### src/rtl/tx_frame_sequencer.sv
// Serial frame sequencer for the TX emulation model: preamble, sync word, then PRBS7 or user payload.
// Optional payload bit-error injection is enabled by defining TX_ERR_INJECT_EN.
module tx_frame_sequencer #(
  parameter int unsigned       PRE_LEN   = 32,
  parameter int unsigned       SYNC_W    = 16,
  parameter logic [SYNC_W-1:0] SYNC_WORD = 16'hF0C3,
  parameter int unsigned       CNT_W     = 16
) (
  input  logic             clk_i,
  input  logic             rst_i,
  input  logic             start_i,
  input  logic             src_sel_i,
  input  logic [6:0]       prbs_seed_i,
  input  logic [CNT_W-1:0] payload_len_i,
  input  logic             user_data_i,
  input  logic             user_valid_i,
`ifdef TX_ERR_INJECT_EN
  input  logic             err_inj_i,
  input  logic [CNT_W-1:0] err_pos_i,
`endif
  output logic             user_ready_o,
  output logic             data_o,
  output logic             busy_o,
  output logic             done_o,
  output logic             underrun_o
);

  localparam int unsigned PhMax = (PRE_LEN > SYNC_W) ? PRE_LEN : SYNC_W;
  localparam int unsigned PhW   = (PhMax > 1) ? $clog2(PhMax) : 1;

  typedef enum logic [2:0] {
    StIdle,
    StPre,
    StSync,
    StPayload,
    StDone
  } state_e;

  state_e           state_q, state_d;
  logic [PhW-1:0]   ph_cnt_q, ph_cnt_d;
  logic [CNT_W-1:0] pay_cnt_q, pay_cnt_d;
  logic             src_sel_q, src_sel_d;
  logic [6:0]       lfsr_q, lfsr_d;
  logic             data_q, data_d;
  logic             busy_q, busy_d;
  logic             done_q, done_d;
  logic             underrun_q, underrun_d;
  logic             user_ready;
  logic             prbs_bit;
  logic             pay_bit;
  logic             inj_hit;
  logic [SYNC_W-1:0] sync_sh;

`ifdef TX_ERR_INJECT_EN
  logic             err_en_q, err_en_d;
  logic [CNT_W-1:0] err_pos_q, err_pos_d;
  logic [CNT_W-1:0] len_q, len_d;
`endif

  assign prbs_bit = lfsr_q[6] ^ lfsr_q[5];
  assign sync_sh  = SYNC_WORD << ph_cnt_q;

  // Payload index counts up from 0 as the down-counter drains from the latched length.
`ifdef TX_ERR_INJECT_EN
  assign inj_hit = err_en_q && ((len_q - pay_cnt_q) == err_pos_q);
`else
  assign inj_hit = 1'b0;
`endif

  always_comb begin
    state_d    = state_q;
    ph_cnt_d   = ph_cnt_q;
    pay_cnt_d  = pay_cnt_q;
    src_sel_d  = src_sel_q;
    lfsr_d     = lfsr_q;
    underrun_d = underrun_q;
    data_d     = 1'b0;
    busy_d     = (state_q != StIdle);
    done_d     = (state_q == StDone);
    user_ready = 1'b0;
    pay_bit    = 1'b0;
`ifdef TX_ERR_INJECT_EN
    err_en_d   = err_en_q;
    err_pos_d  = err_pos_q;
    len_d      = len_q;
`endif

    unique case (state_q)
      StIdle: begin
        // busy_q still covers the DONE output cycle, so a start there is dropped.
        if (start_i && !busy_q) begin
          state_d    = StPre;
          ph_cnt_d   = '0;
          pay_cnt_d  = payload_len_i;
          src_sel_d  = src_sel_i;
          lfsr_d     = (prbs_seed_i == 7'd0) ? 7'h7F : prbs_seed_i;
          underrun_d = 1'b0;
`ifdef TX_ERR_INJECT_EN
          err_en_d   = err_inj_i;
          err_pos_d  = err_pos_i;
          len_d      = payload_len_i;
`endif
        end
      end

      StPre: begin
        data_d = ~ph_cnt_q[0];
        if (ph_cnt_q == PhW'(PRE_LEN - 1)) begin
          ph_cnt_d = '0;
          state_d  = StSync;
        end else begin
          ph_cnt_d = ph_cnt_q + PhW'(1);
        end
      end

      StSync: begin
        data_d = sync_sh[SYNC_W-1];
        if (ph_cnt_q == PhW'(SYNC_W - 1)) begin
          ph_cnt_d = '0;
          state_d  = (pay_cnt_q == '0) ? StDone : StPayload;
        end else begin
          ph_cnt_d = ph_cnt_q + PhW'(1);
        end
      end

      StPayload: begin
        if (src_sel_q) begin
          user_ready = 1'b1;
          pay_bit    = user_valid_i & user_data_i;
          if (!user_valid_i) begin
            underrun_d = 1'b1;
          end
        end else begin
          pay_bit = prbs_bit;
          lfsr_d  = {lfsr_q[5:0], prbs_bit};
        end
        data_d    = pay_bit ^ inj_hit;
        pay_cnt_d = pay_cnt_q - CNT_W'(1);
        if (pay_cnt_q <= CNT_W'(1)) begin
          state_d = StDone;
        end
      end

      StDone: begin
        state_d = StIdle;
      end

      default: begin
        state_d = StIdle;
      end
    endcase
  end

  always_ff @(posedge clk_i) begin
    if (rst_i) begin
      state_q    <= StIdle;
      ph_cnt_q   <= '0;
      pay_cnt_q  <= '0;
      src_sel_q  <= 1'b0;
      lfsr_q     <= 7'h7F;
      data_q     <= 1'b0;
      busy_q     <= 1'b0;
      done_q     <= 1'b0;
      underrun_q <= 1'b0;
`ifdef TX_ERR_INJECT_EN
      err_en_q   <= 1'b0;
      err_pos_q  <= '0;
      len_q      <= '0;
`endif
    end else begin
      state_q    <= state_d;
      ph_cnt_q   <= ph_cnt_d;
      pay_cnt_q  <= pay_cnt_d;
      src_sel_q  <= src_sel_d;
      lfsr_q     <= lfsr_d;
      data_q     <= data_d;
      busy_q     <= busy_d;
      done_q     <= done_d;
      underrun_q <= underrun_d;
`ifdef TX_ERR_INJECT_EN
      err_en_q   <= err_en_d;
      err_pos_q  <= err_pos_d;
      len_q      <= len_d;
`endif
    end
  end

  assign user_ready_o = user_ready;
  assign data_o       = data_q;
  assign busy_o       = busy_q;
  assign done_o       = done_q;
  assign underrun_o   = underrun_q;

endmodule
### config.mk
export PLATFORM = ihp-sg13g2
export DESIGN_NAME = tx_frame_sequencer
export DESIGN_NICKNAME = d
export VERILOG_FILES = /design/src/rtl/tx_frame_sequencer.sv
export SDC_FILE = /design/constraint.sdc
export NUM_CORES = 1
export LEC_CHECK = 0
export ABC_AREA = 1
export BUFFER_PORTS_ARGS = -buffer_cell sg13g2_buf_1
export CAP_MARGIN = 20
export CORE_UTILIZATION = 50
export CTS_CLUSTER_SIZE = 4
export DETAILED_ROUTE_END_ITERATION = 6
export HOLD_SLACK_MARGIN = 0.15
export PLACE_DENSITY_LB_ADDON = 0.05
export SLEW_MARGIN = 20
export SYNTH_ARGS = -nofsm -noshare
export SYNTH_HDL_FRONTEND = slang
export SYNTH_SLANG_ARGS = --single-unit
### constraint.sdc
create_clock -name clk_i -period 1.2 [get_ports clk_i]
set_input_delay 0.18 -clock clk_i [delete_from_list [all_inputs] [get_ports clk_i]]
set_output_delay 0.18 -clock clk_i [all_outputs]
set_load 0.02 [all_outputs]
# After elaboration in Yosys (flattened, before gate mapping)

Cells that the tools add are included.

Add/subtract/negate cells: 2
Magnitude comparators: 1
Equality and inequality tests: 13
Shifts and indexed selects: 1
Muxes and demuxes: 24
Bitwise gates (word level): 3
Reduce and logical (&&, ||, !) cells: 14

Operator list:

| cell                                                                   | number |
|---|---|
| 16-bit case mux with 2 select lines                                    | 1 |
| 7-bit 2-to-1 mux                                                       | 3 |
| 16-bit by 1-bit <= comparator with 1-bit output, second input constant | 1 |
| 16-bit zero test                                                       | 1 |
| 16-bit 2-to-1 mux                                                      | 1 |
| 16-bit by 5-bit << shifter with 16-bit output, first input constant    | 1 |
| 16-bit by 1-bit subtractor with 16-bit output, second input constant   | 1 |
| 3-bit 2-to-1 mux                                                       | 5 |
| 5-bit 2-to-1 mux                                                       | 3 |
| 5-bit case mux with 3 select lines                                     | 1 |
| 2-bit inequality test, second input constant                           | 7 |
| 7-bit case mux with 2 select lines                                     | 1 |
| 3-bit case mux with 4 select lines                                     | 1 |
| 4-bit AND reduction                                                    | 2 |
| 7-bit zero test                                                        | 1 |
| 3-bit by 2-bit == test with 1-bit output, second input constant        | 2 |
| 1-bit 2-to-1 mux                                                       | 6 |
| 2-bit AND reduction                                                    | 3 |
| 3-bit nonzero test                                                     | 2 |
| 5-bit by 1-bit adder with 5-bit output, second input constant          | 1 |
| 5-bit by 4-bit == test with 1-bit output, second input constant        | 1 |
| 5-bit == test, second input constant                                   | 1 |
| 3-bit by 1-bit == test with 1-bit output, second input constant        | 1 |
| 3-bit == test, second input constant                                   | 1 |
| 10 further kinds                                                       | 10 |

Bits in registers: 36
Bits of input ports: 29
Output and inout bits: 5

# Depth between registers and ports, before layout

Gate-level depths: netlist of run 1.

Depth in word-level cells: 4
Depth in mapped cells: 11
Depth with buffers taken out: 11

# Least setup slack after synthesis of run 1

Ideal clock, no wire load.

Kind: flip-flop to flip-flop
From: register state_q[1]
To: register lfsr_q[0]
Library setup time: 118 ps
Arrival: 1007 ps
Required time: 1082 ps
Path slack: 75 ps
Stages on the path, launching flop included: 12
Path through: dfrbpq_1 inv_1 nor2_1 inv_2 nor2_2 inv_1 buf_2 nor2_2 nor2_2 inv_4 a21oi_1 nand2_1

Longest elaborated chain between the ends: 3

RTL lines:

| element                                                                      | RTL line | text |
|---|---|---|
| start: declaration                                                           | 39       | `state_e state_q, state_d;` |
| start signal: assignment                                                     | 156      | `state_q <= StIdle;` |
| start signal: assignment                                                     | 171      | `state_q <= state_d;` |
| 3-bit by 2-bit == test with 1-bit output or 3-bit zero test (tied branches)  | 88       | `unique case (state_q)` |
| 2-bit inequality test (no source line) or 2-bit nonzero test (tied branches) | -        |  |
| 3-bit AND reduction (no source line)                                         | -        |  |
| end signal: assignment                                                       | 175      | `lfsr_q <= lfsr_d;` |
| end: declaration                                                             | 43       | `logic [6:0] lfsr_q, lfsr_d;` |

Several ways; a longest one is shown, not always the timed one.
A chain may end at the register's enable or synchronous reset.

# Final worst setup path of run 1

From: register state_q[0]
To: register ph_cnt_q[3]

Longest elaborated chain between the ends: 3

RTL lines:

| element                                                                      | RTL line | text |
|---|---|---|
| 3-bit by 2-bit == test with 1-bit output, or another cell as far along       | 88       |  |
| 3-bit nonzero test (no source line) or 2-bit inequality test (tied branches) | -        |  |
| 2-bit AND reduction (no source line)                                         | -        |  |
| end signal: assignment                                                       | 172      | `ph_cnt_q <= ph_cnt_d;` |
| end: declaration                                                             | 40       | `logic [PhW-1:0] ph_cnt_q, ph_cnt_d;` |

Several ways; a longest one is shown, not always the timed one.

==> metrics.txt, run 1 <==
status complete, but fails checks; failing checks setup timing; P_leak 178.4 nW; vias 2216; Yosys reg bits 36; Hold/Removal Path Class in -> reg; die width 123.5 µm; Rel. slew slack 0.9214; max-fanout violation count 0; GRT Total Usage 0.07283; Final nets 440; Setup Viol. Count Final 2; hold_sp user_valid_i; fin cells 413; H-tree Lvls 3; post-route antenna net violation count 0; crit path launch state_q[0]$_SDFFE_PP0P_; Final Hold Viols 0; proportion of layout cells with a drive suffix above 1 0.1308; RSZ-0062 raised after global routing yes; Seq/Total Area, Yosys 0.4509; # clock sinks 36; reg2reg start state_q[0]$_SDFFE_PP0P_; average vias per placed instance 5.366; Clock Latency Late Sink 230 ps; CP bufs+invs 3; detailed placement HPWL 5.850 mm; Inserted Clock Buffers 9; vias in the first global route 2168; final hold slack 173.9 ps; TritonCTS clock tree built; total of max-cap violations 0; Tcrit/Tclk final 1.029; Root Buffer buf_4; Power Density 920.1 nW/µm²; Crit-path slowest cell dfrbpq_1; WP depth 7; PortBufs 33; WL final 8.062 mm; Post-Syn Area 3912 µm²; cell family with most CP delay buffers and inverters; required time worst endpoint 1290 ps; Worst-path clk slew 40 ps; unique cell type count in the Yosys netlist 28; fin util 0.6657; critical path arrival 1320 ps; skew final 8.515 ps; GPL Wtd Cong 0.4852; FP Rows 23; CP dominant cell by count inv_1; initial DRC count 123; worst r2r path cells 7; worst slew pin tran 197.1 ps; chip height 123.5 µm; syn_area_per_cell 13.68 µm²; Crit. End Element flip-flop; worst slack, placed 42.37 ps; VDD IR max 0.009135 V; Syn Inst Count 286; Setup CP Type reg -> reg; DIE AREA 15240 µm²; DRC 0; crit path time final 1235 ps; largest net degree at the start of global routing 9; num tapcells 0; Initial DRT Pass Iterations 4; Max Freq 809.6 MHz; DR WL/cell 19.52 µm; CP Max Fanout 5; crit path cell chain inv_1, nor3_1, inv_1, o21ai_1, buf_1, nand2b_1, a221oi_1; Core Box Area 7637 µm²; Ports 34; initial antenna violation count 0; ys flop type dfrbpq_1; placed cell count 382; fin. max-slew vios 0; Area Overhead vs Synth 29.96%; Longest Clk Path Bufs 2; TNS Setup -46.50 ps; Starting Density 0.5122; Hold Crit Depth 3; CP Launch Type flip-flop; Synth Warn # 1; worst reg-to-reg setup slack -40 ps; wire length of the first global-routing pass 12.61 mm; critical path's largest stage delay 250 ps; overflow left after global routing 0; final worst slack -35.13 ps; ant diodes 0
## worst paths after layout
check                                                end
worst min-delay path             underrun_o$_SDFFE_PP0P_
worst max register to register  ph_cnt_q[3]$_SDFFE_PP0P_
worst min register to register  ph_cnt_q[4]$_SDFFE_PP0P_
worst max-delay path            ph_cnt_q[3]$_SDFFE_PP0P_
## area by class of cell
class	instances	area, µm²
Clock buffer	9	130.6
Clock inverter	4	21.77
Fill cell	424	2553
Inverter	30	186.9
Multi-Input combinational cell	210	1952
Sequential cell	36	1771
Tie cell	36	261.3
Timing Repair Buffer	88	760.2
## what timing repair did
action,in CTS,in global routing
gates resized for setup,2,28
hold endpoints to repair,5,0
hold buffers,5,0
endpoints found under the setup margin,1,27
setup buffers,0,16
pin swaps,0,7
## where the power goes
group / internal [mW] / switching (mW)
clock: 0.285 / 0.294
combinational: 0.819 / 1.10
sequential: 2.05 / 0.133
## cells in the final DEF, fill, tap and decap left out, drive strengths merged
cell,instances
a21oi,31
xnor2,3
nor3,7
tiehi,36
a21o,4
and3,1
a22oi,7
nor2,26
dfrbpq,36
nand4,3
xor2,1
buf,92
nor2b,6
nand2,54
nand2b,18
o21ai,17
nand3,20
a221oi,4
nor4,3
and2,1
nand3b,4
inv,34
dlygate4sd3,5
## stage by stage
stage / total power [mW] / cell area (µm²)
3_5_place_dp: 3.852 / 4638
5_1_grt: 5.015 / 5084
4_1_cts: 4.452 / 4875
2_1_floorplan: 3.306 / 4166
3_3_place_gp: 3.825 / 4638
6_report: 4.678 / 5084
## worst min-delay path, stage by stage
cell      delay [ps]
buf_1             60
nand2b_1          70
a21oi_1           50
## Yosys cell counts (5+ instances only)
cell type / number / area share
nand2_1: 52 / 0.096
dfrbpq_1: 36 / 0.45
a21oi_1: 31 / 0.072
inv_1: 26 / 0.036
nor2_1: 21 / 0.039
nand3_1: 20 / 0.046
nand2b_1: 18 / 0.042
o21ai_1: 17 / 0.039
a22oi_1: 7 / 0.019
nor3_1: 7 / 0.016
buf_1: 6 / 0.011
nor2_2: 5 / 0.014
## flip-flops by register name, indices dropped and copies added, names as in the netlist
register	count
busy_o	1
data_o	1
done_o	1
lfsr_q	7
pay_cnt_q	16
ph_cnt_q	5
src_sel_q	1
state_q	3
underrun_o	1
## logic make-up after synthesis
family	count (synthesis)	share of synthesized area
other	1	0.001855
xor gates and xnor gates	4	0.01484
AOI/OAI and AO/OA	63	0.1586
DFF	36	0.4509
buffers and inverters	39	0.06355
and+or+nand+nor	143	0.3103
## layer usage
layer   wire, µm  global-route usage  up-vias  share of wire
Metal3      3380              0.1134       76           0.42
Metal5        67                   0        -         0.0083
Metal1         -                   -     1200              -
Metal4       468                   0        4          0.058
Metal2      4145              0.1875      936           0.51
No activity file was read; power rests on OpenSTA's default activity.
==> inputs of run 2 (changes only) <==
--- a/config.mk
+++ b/config.mk
@@ -13,4 +13,5 @@
 export DETAILED_ROUTE_END_ITERATION = 6
-export HOLD_SLACK_MARGIN = 0.15
+export HOLD_SLACK_MARGIN = 0.06
 export PLACE_DENSITY_LB_ADDON = 0.05
+export REMOVE_ABC_BUFFERS = 1
 export SLEW_MARGIN = 20
--- a/constraint.sdc
+++ b/constraint.sdc
@@ -3,2 +3,2 @@
 set_output_delay 0.18 -clock clk_i [all_outputs]
-set_load 0.02 [all_outputs]
+set_load 0.1 [all_outputs]
==> run 2 against run 1 <==
Effect of this change: the flow still finishes with violations (setup timing); critical path type unchanged; largest power group unchanged; die area unchanged; hold slack got worse by 25 ps; non-clock buffer count increased by 9.
==> metrics.txt, run 2 (synthesis gave the netlist of run 1 again) <==
H-tree Lvls 3 (unchanged); top flop regs pay_cnt_q: 16 flops, lfsr_q: 7 flops, ph_cnt_q: 5 flops (unchanged); Initial DRT Pass Iterations 4 (unchanged); DIE AREA 15240 µm² (unchanged); GPL Wtd Cong 0.4782 (was 0.4852); Area Overhead vs Synth 35.76% (was 29.96%); status complete, but fails checks (unchanged); DP Area 4636 µm² (was 4638 µm²); P_leak 174.1 nW (was 178.4 nW); TNS Setup -278.8 ps (was -46.50 ps); CP dominant cell by count nand2_2 (was inv_1); Starting Density 0.5122 (unchanged); skew final 6.096 ps (was 8.515 ps); Longest Clk Path Bufs 2 (unchanged); Setup CP Type reg -> reg (unchanged); overflow left after global routing 0 (unchanged); post-route antenna net violation count 0 (unchanged); DR WL/cell 19.79 µm (was 19.52 µm); fill count 395 (was 424); Worst-path clk slew 40 ps (about the same); Top reg by flops pay_cnt_q (unchanged); vias 2292 (was 2216); Hold/Removal Path Class in -> reg (unchanged); VDD IR max 0.01092 V (was 0.009135 V); FP Rows 23 (unchanged); # clock sinks 36 (unchanged); Inserted Clock Buffers 9 (unchanged); sw power 1.665 mW (was 1.525 mW); largest net degree at the start of global routing 9 (unchanged); CP bufs+invs 4 (was 3); fin. max-slew vios 0 (unchanged); num tapcells 0 (unchanged); required time worst endpoint 1300 ps (was 1290 ps); CP Max Fanout 6 (was 5); fin cells 422 (was 413); area of the multi-input gates 2009 µm² (was 1952 µm²); Crit. End Element flip-flop (unchanged); Final nets 449 (was 440); max-fanout violation count 0 (unchanged); cell family with most CP delay simple AND/OR/NAND/NOR gates (was buffers and inverters); average vias per placed instance 5.431 (was 5.366); Ports 34 (unchanged); WL final 8.351 mm (was 8.062 mm); hold-fix buffers at CTS 0 (was 5); Metal3 routed WL 3.339 mm (was 3.380 mm); Setup Viol. Count Final 11 (was 2); critical path's largest stage delay 200 ps (was 250 ps); Max Freq 789.3 MHz (was 809.6 MHz); die width 123.5 µm (unchanged); Largest register FFs 16 (unchanged); PortBufs 33 (unchanged); commonest non-fill, non-tap cells in the layout buf_1 (80), nand2_1 (40), tiehi (36) (was buf_1 (72), nand2_1 (49), tiehi (36)); total of max-cap violations 0 (unchanged); GRT Total Usage 0.07402 (was 0.07283); wire length of the first global-routing pass 12.84 mm (was 12.61 mm); switch share 0.3369 (was 0.3261); proportion of layout cells with a drive suffix above 1 0.1682 (was 0.1308); placed cell count 380 (was 382); crit path cell chain buf_1, nor2_2, inv_2, nor2_2, nand2_2, nand2_2, buf_2, buf_8, nand2_2, o21ai_1, a21oi_1 (was inv_1, nor3_1, inv_1, o21ai_1, buf_1, nand2b_1, a221oi_1); Metal4 routed WL 340 µm (was 468 µm); Pint 3.278 mW (was 3.152 mW); vias in the first global route 2169 (was 2168); worst slew pin tran 419.4 ps (was 197.1 ps); chip height 123.5 µm (unchanged); clock power share 0.120 (was 0.124); Tcrit/Tclk final 1.056 (was 1.029); failing checks setup timing (unchanged); Rel. slew slack 0.8327 (was 0.9214); CP Launch Type flip-flop (unchanged); final worst slack -66.88 ps (was -35.13 ps); detailed placement HPWL 5.979 mm (was 5.850 mm); Final Hold Viols 0 (unchanged); ant diodes 0 (unchanged); TritonCTS clock tree built (unchanged); initial antenna violation count 0 (unchanged); commonest non-fill, non-tap cell in the layout buf_1 (unchanged); Root Buffer buf_4 (unchanged); initial DRC count 124 (was 123); Crit-path slowest cell dfrbpq_2 (was dfrbpq_1); Power Density 930.8 nW/µm² (was 920.1 nW/µm²); FF/Latch Area 1767 µm² (was 1771 µm²); Design Area, Final 5311 µm² (was 5084 µm²); crit path time final 1267 ps (was 1235 ps); critical path arrival 1370 ps (was 1320 ps); Core Box Area 7637 µm² (unchanged); sequential share of power 0.443 (was 0.466); Clock Latency Late Sink 230 ps (about the same); DRC 0 (unchanged); Gate power share 0.437 (was 0.410); Metal2 wire length 4.672 mm (was 4.145 mm); RSZ-0062 raised after global routing yes (unchanged)
## run 2: final cells by class
cell class / count / area share
clock buffers: 9 / 0.02460
clock inverters: 4 / 0.004100
inverters: 30 / 0.03553
multi-input cells: 210 / 0.3782
flip-flops and latches: 36 / 0.3328
tie cells: 36 / 0.04920
repair buffers: 97 / 0.1756
## run 2: power groups by stage
stage / combinational (mW) / sequential [mW] / clock, mW
2_1_floorplan: 1.10 / 2.24 / 0
3_3_place_gp: 1.65 / 2.18 / 0
3_5_place_dp: 1.68 / 2.18 / 0
4_1_cts: 1.71 / 2.16 / 0.602
5_1_grt: 2.39 / 2.21 / 0.655
6_report: 2.16 / 2.19 / 0.591
## run 2: worst min-delay path, stage by stage
cell	delay, ps
buf_1	50
o21ai_1	80
a21oi_1	30
## run 2: per-stage QoR
step | hold WS, ps | worst slack [ps] | total power [mW] | utilization
2_1_floorplan | 232.7 | -668.8 | 3.344 | -
4_1_cts | 140.2 | 4.382 | 4.481 | 0.6403
6_report | 148.4 | -66.88 | 4.943 | 0.6954
3_3_place_gp | 289.4 | 36.55 | 3.833 | 0.6070
5_1_grt | 123.5 | -138.4 | 5.252 | 0.6954
3_5_place_dp | 298.7 | 4.480 | 3.858 | 0.6070
## run 2: metal layers
| metal | share of wire | vias to the layer above | global-route usage |
|---|---|---|---|
| Metal1 | - | 1212 | - |
| Metal2 | 0.56 | 1005 | 0.1998 |
| Metal3 | 0.40 | 75 | 0.1049 |
| Metal4 | 0.041 | 0 | 0.004618 |
| Metal5 | 0 | - | 0 |
## run 2: worst paths after layout
kind	slack, ps	endpoint	startpoint	cells after the start
max	-70	pay_cnt_q[11]$_SDFFE_PP0P_	state_q[1]$_SDFFE_PP0P_	11
min reg2reg	310	ph_cnt_q[4]$_SDFFE_PP0P_	ph_cnt_q[4]$_SDFFE_PP0P_	2
max reg2reg	-70	pay_cnt_q[11]$_SDFFE_PP0P_	state_q[1]$_SDFFE_PP0P_	11
min	150	pay_cnt_q[1]$_SDFFE_PP0P_	payload_len_i[1]	3
## run 2: repair_timing
item,in CTS,in global routing
setup buffers,5,24
resized for setup,11,43
pin swaps,2,18
endpoints found under the setup margin,4,29
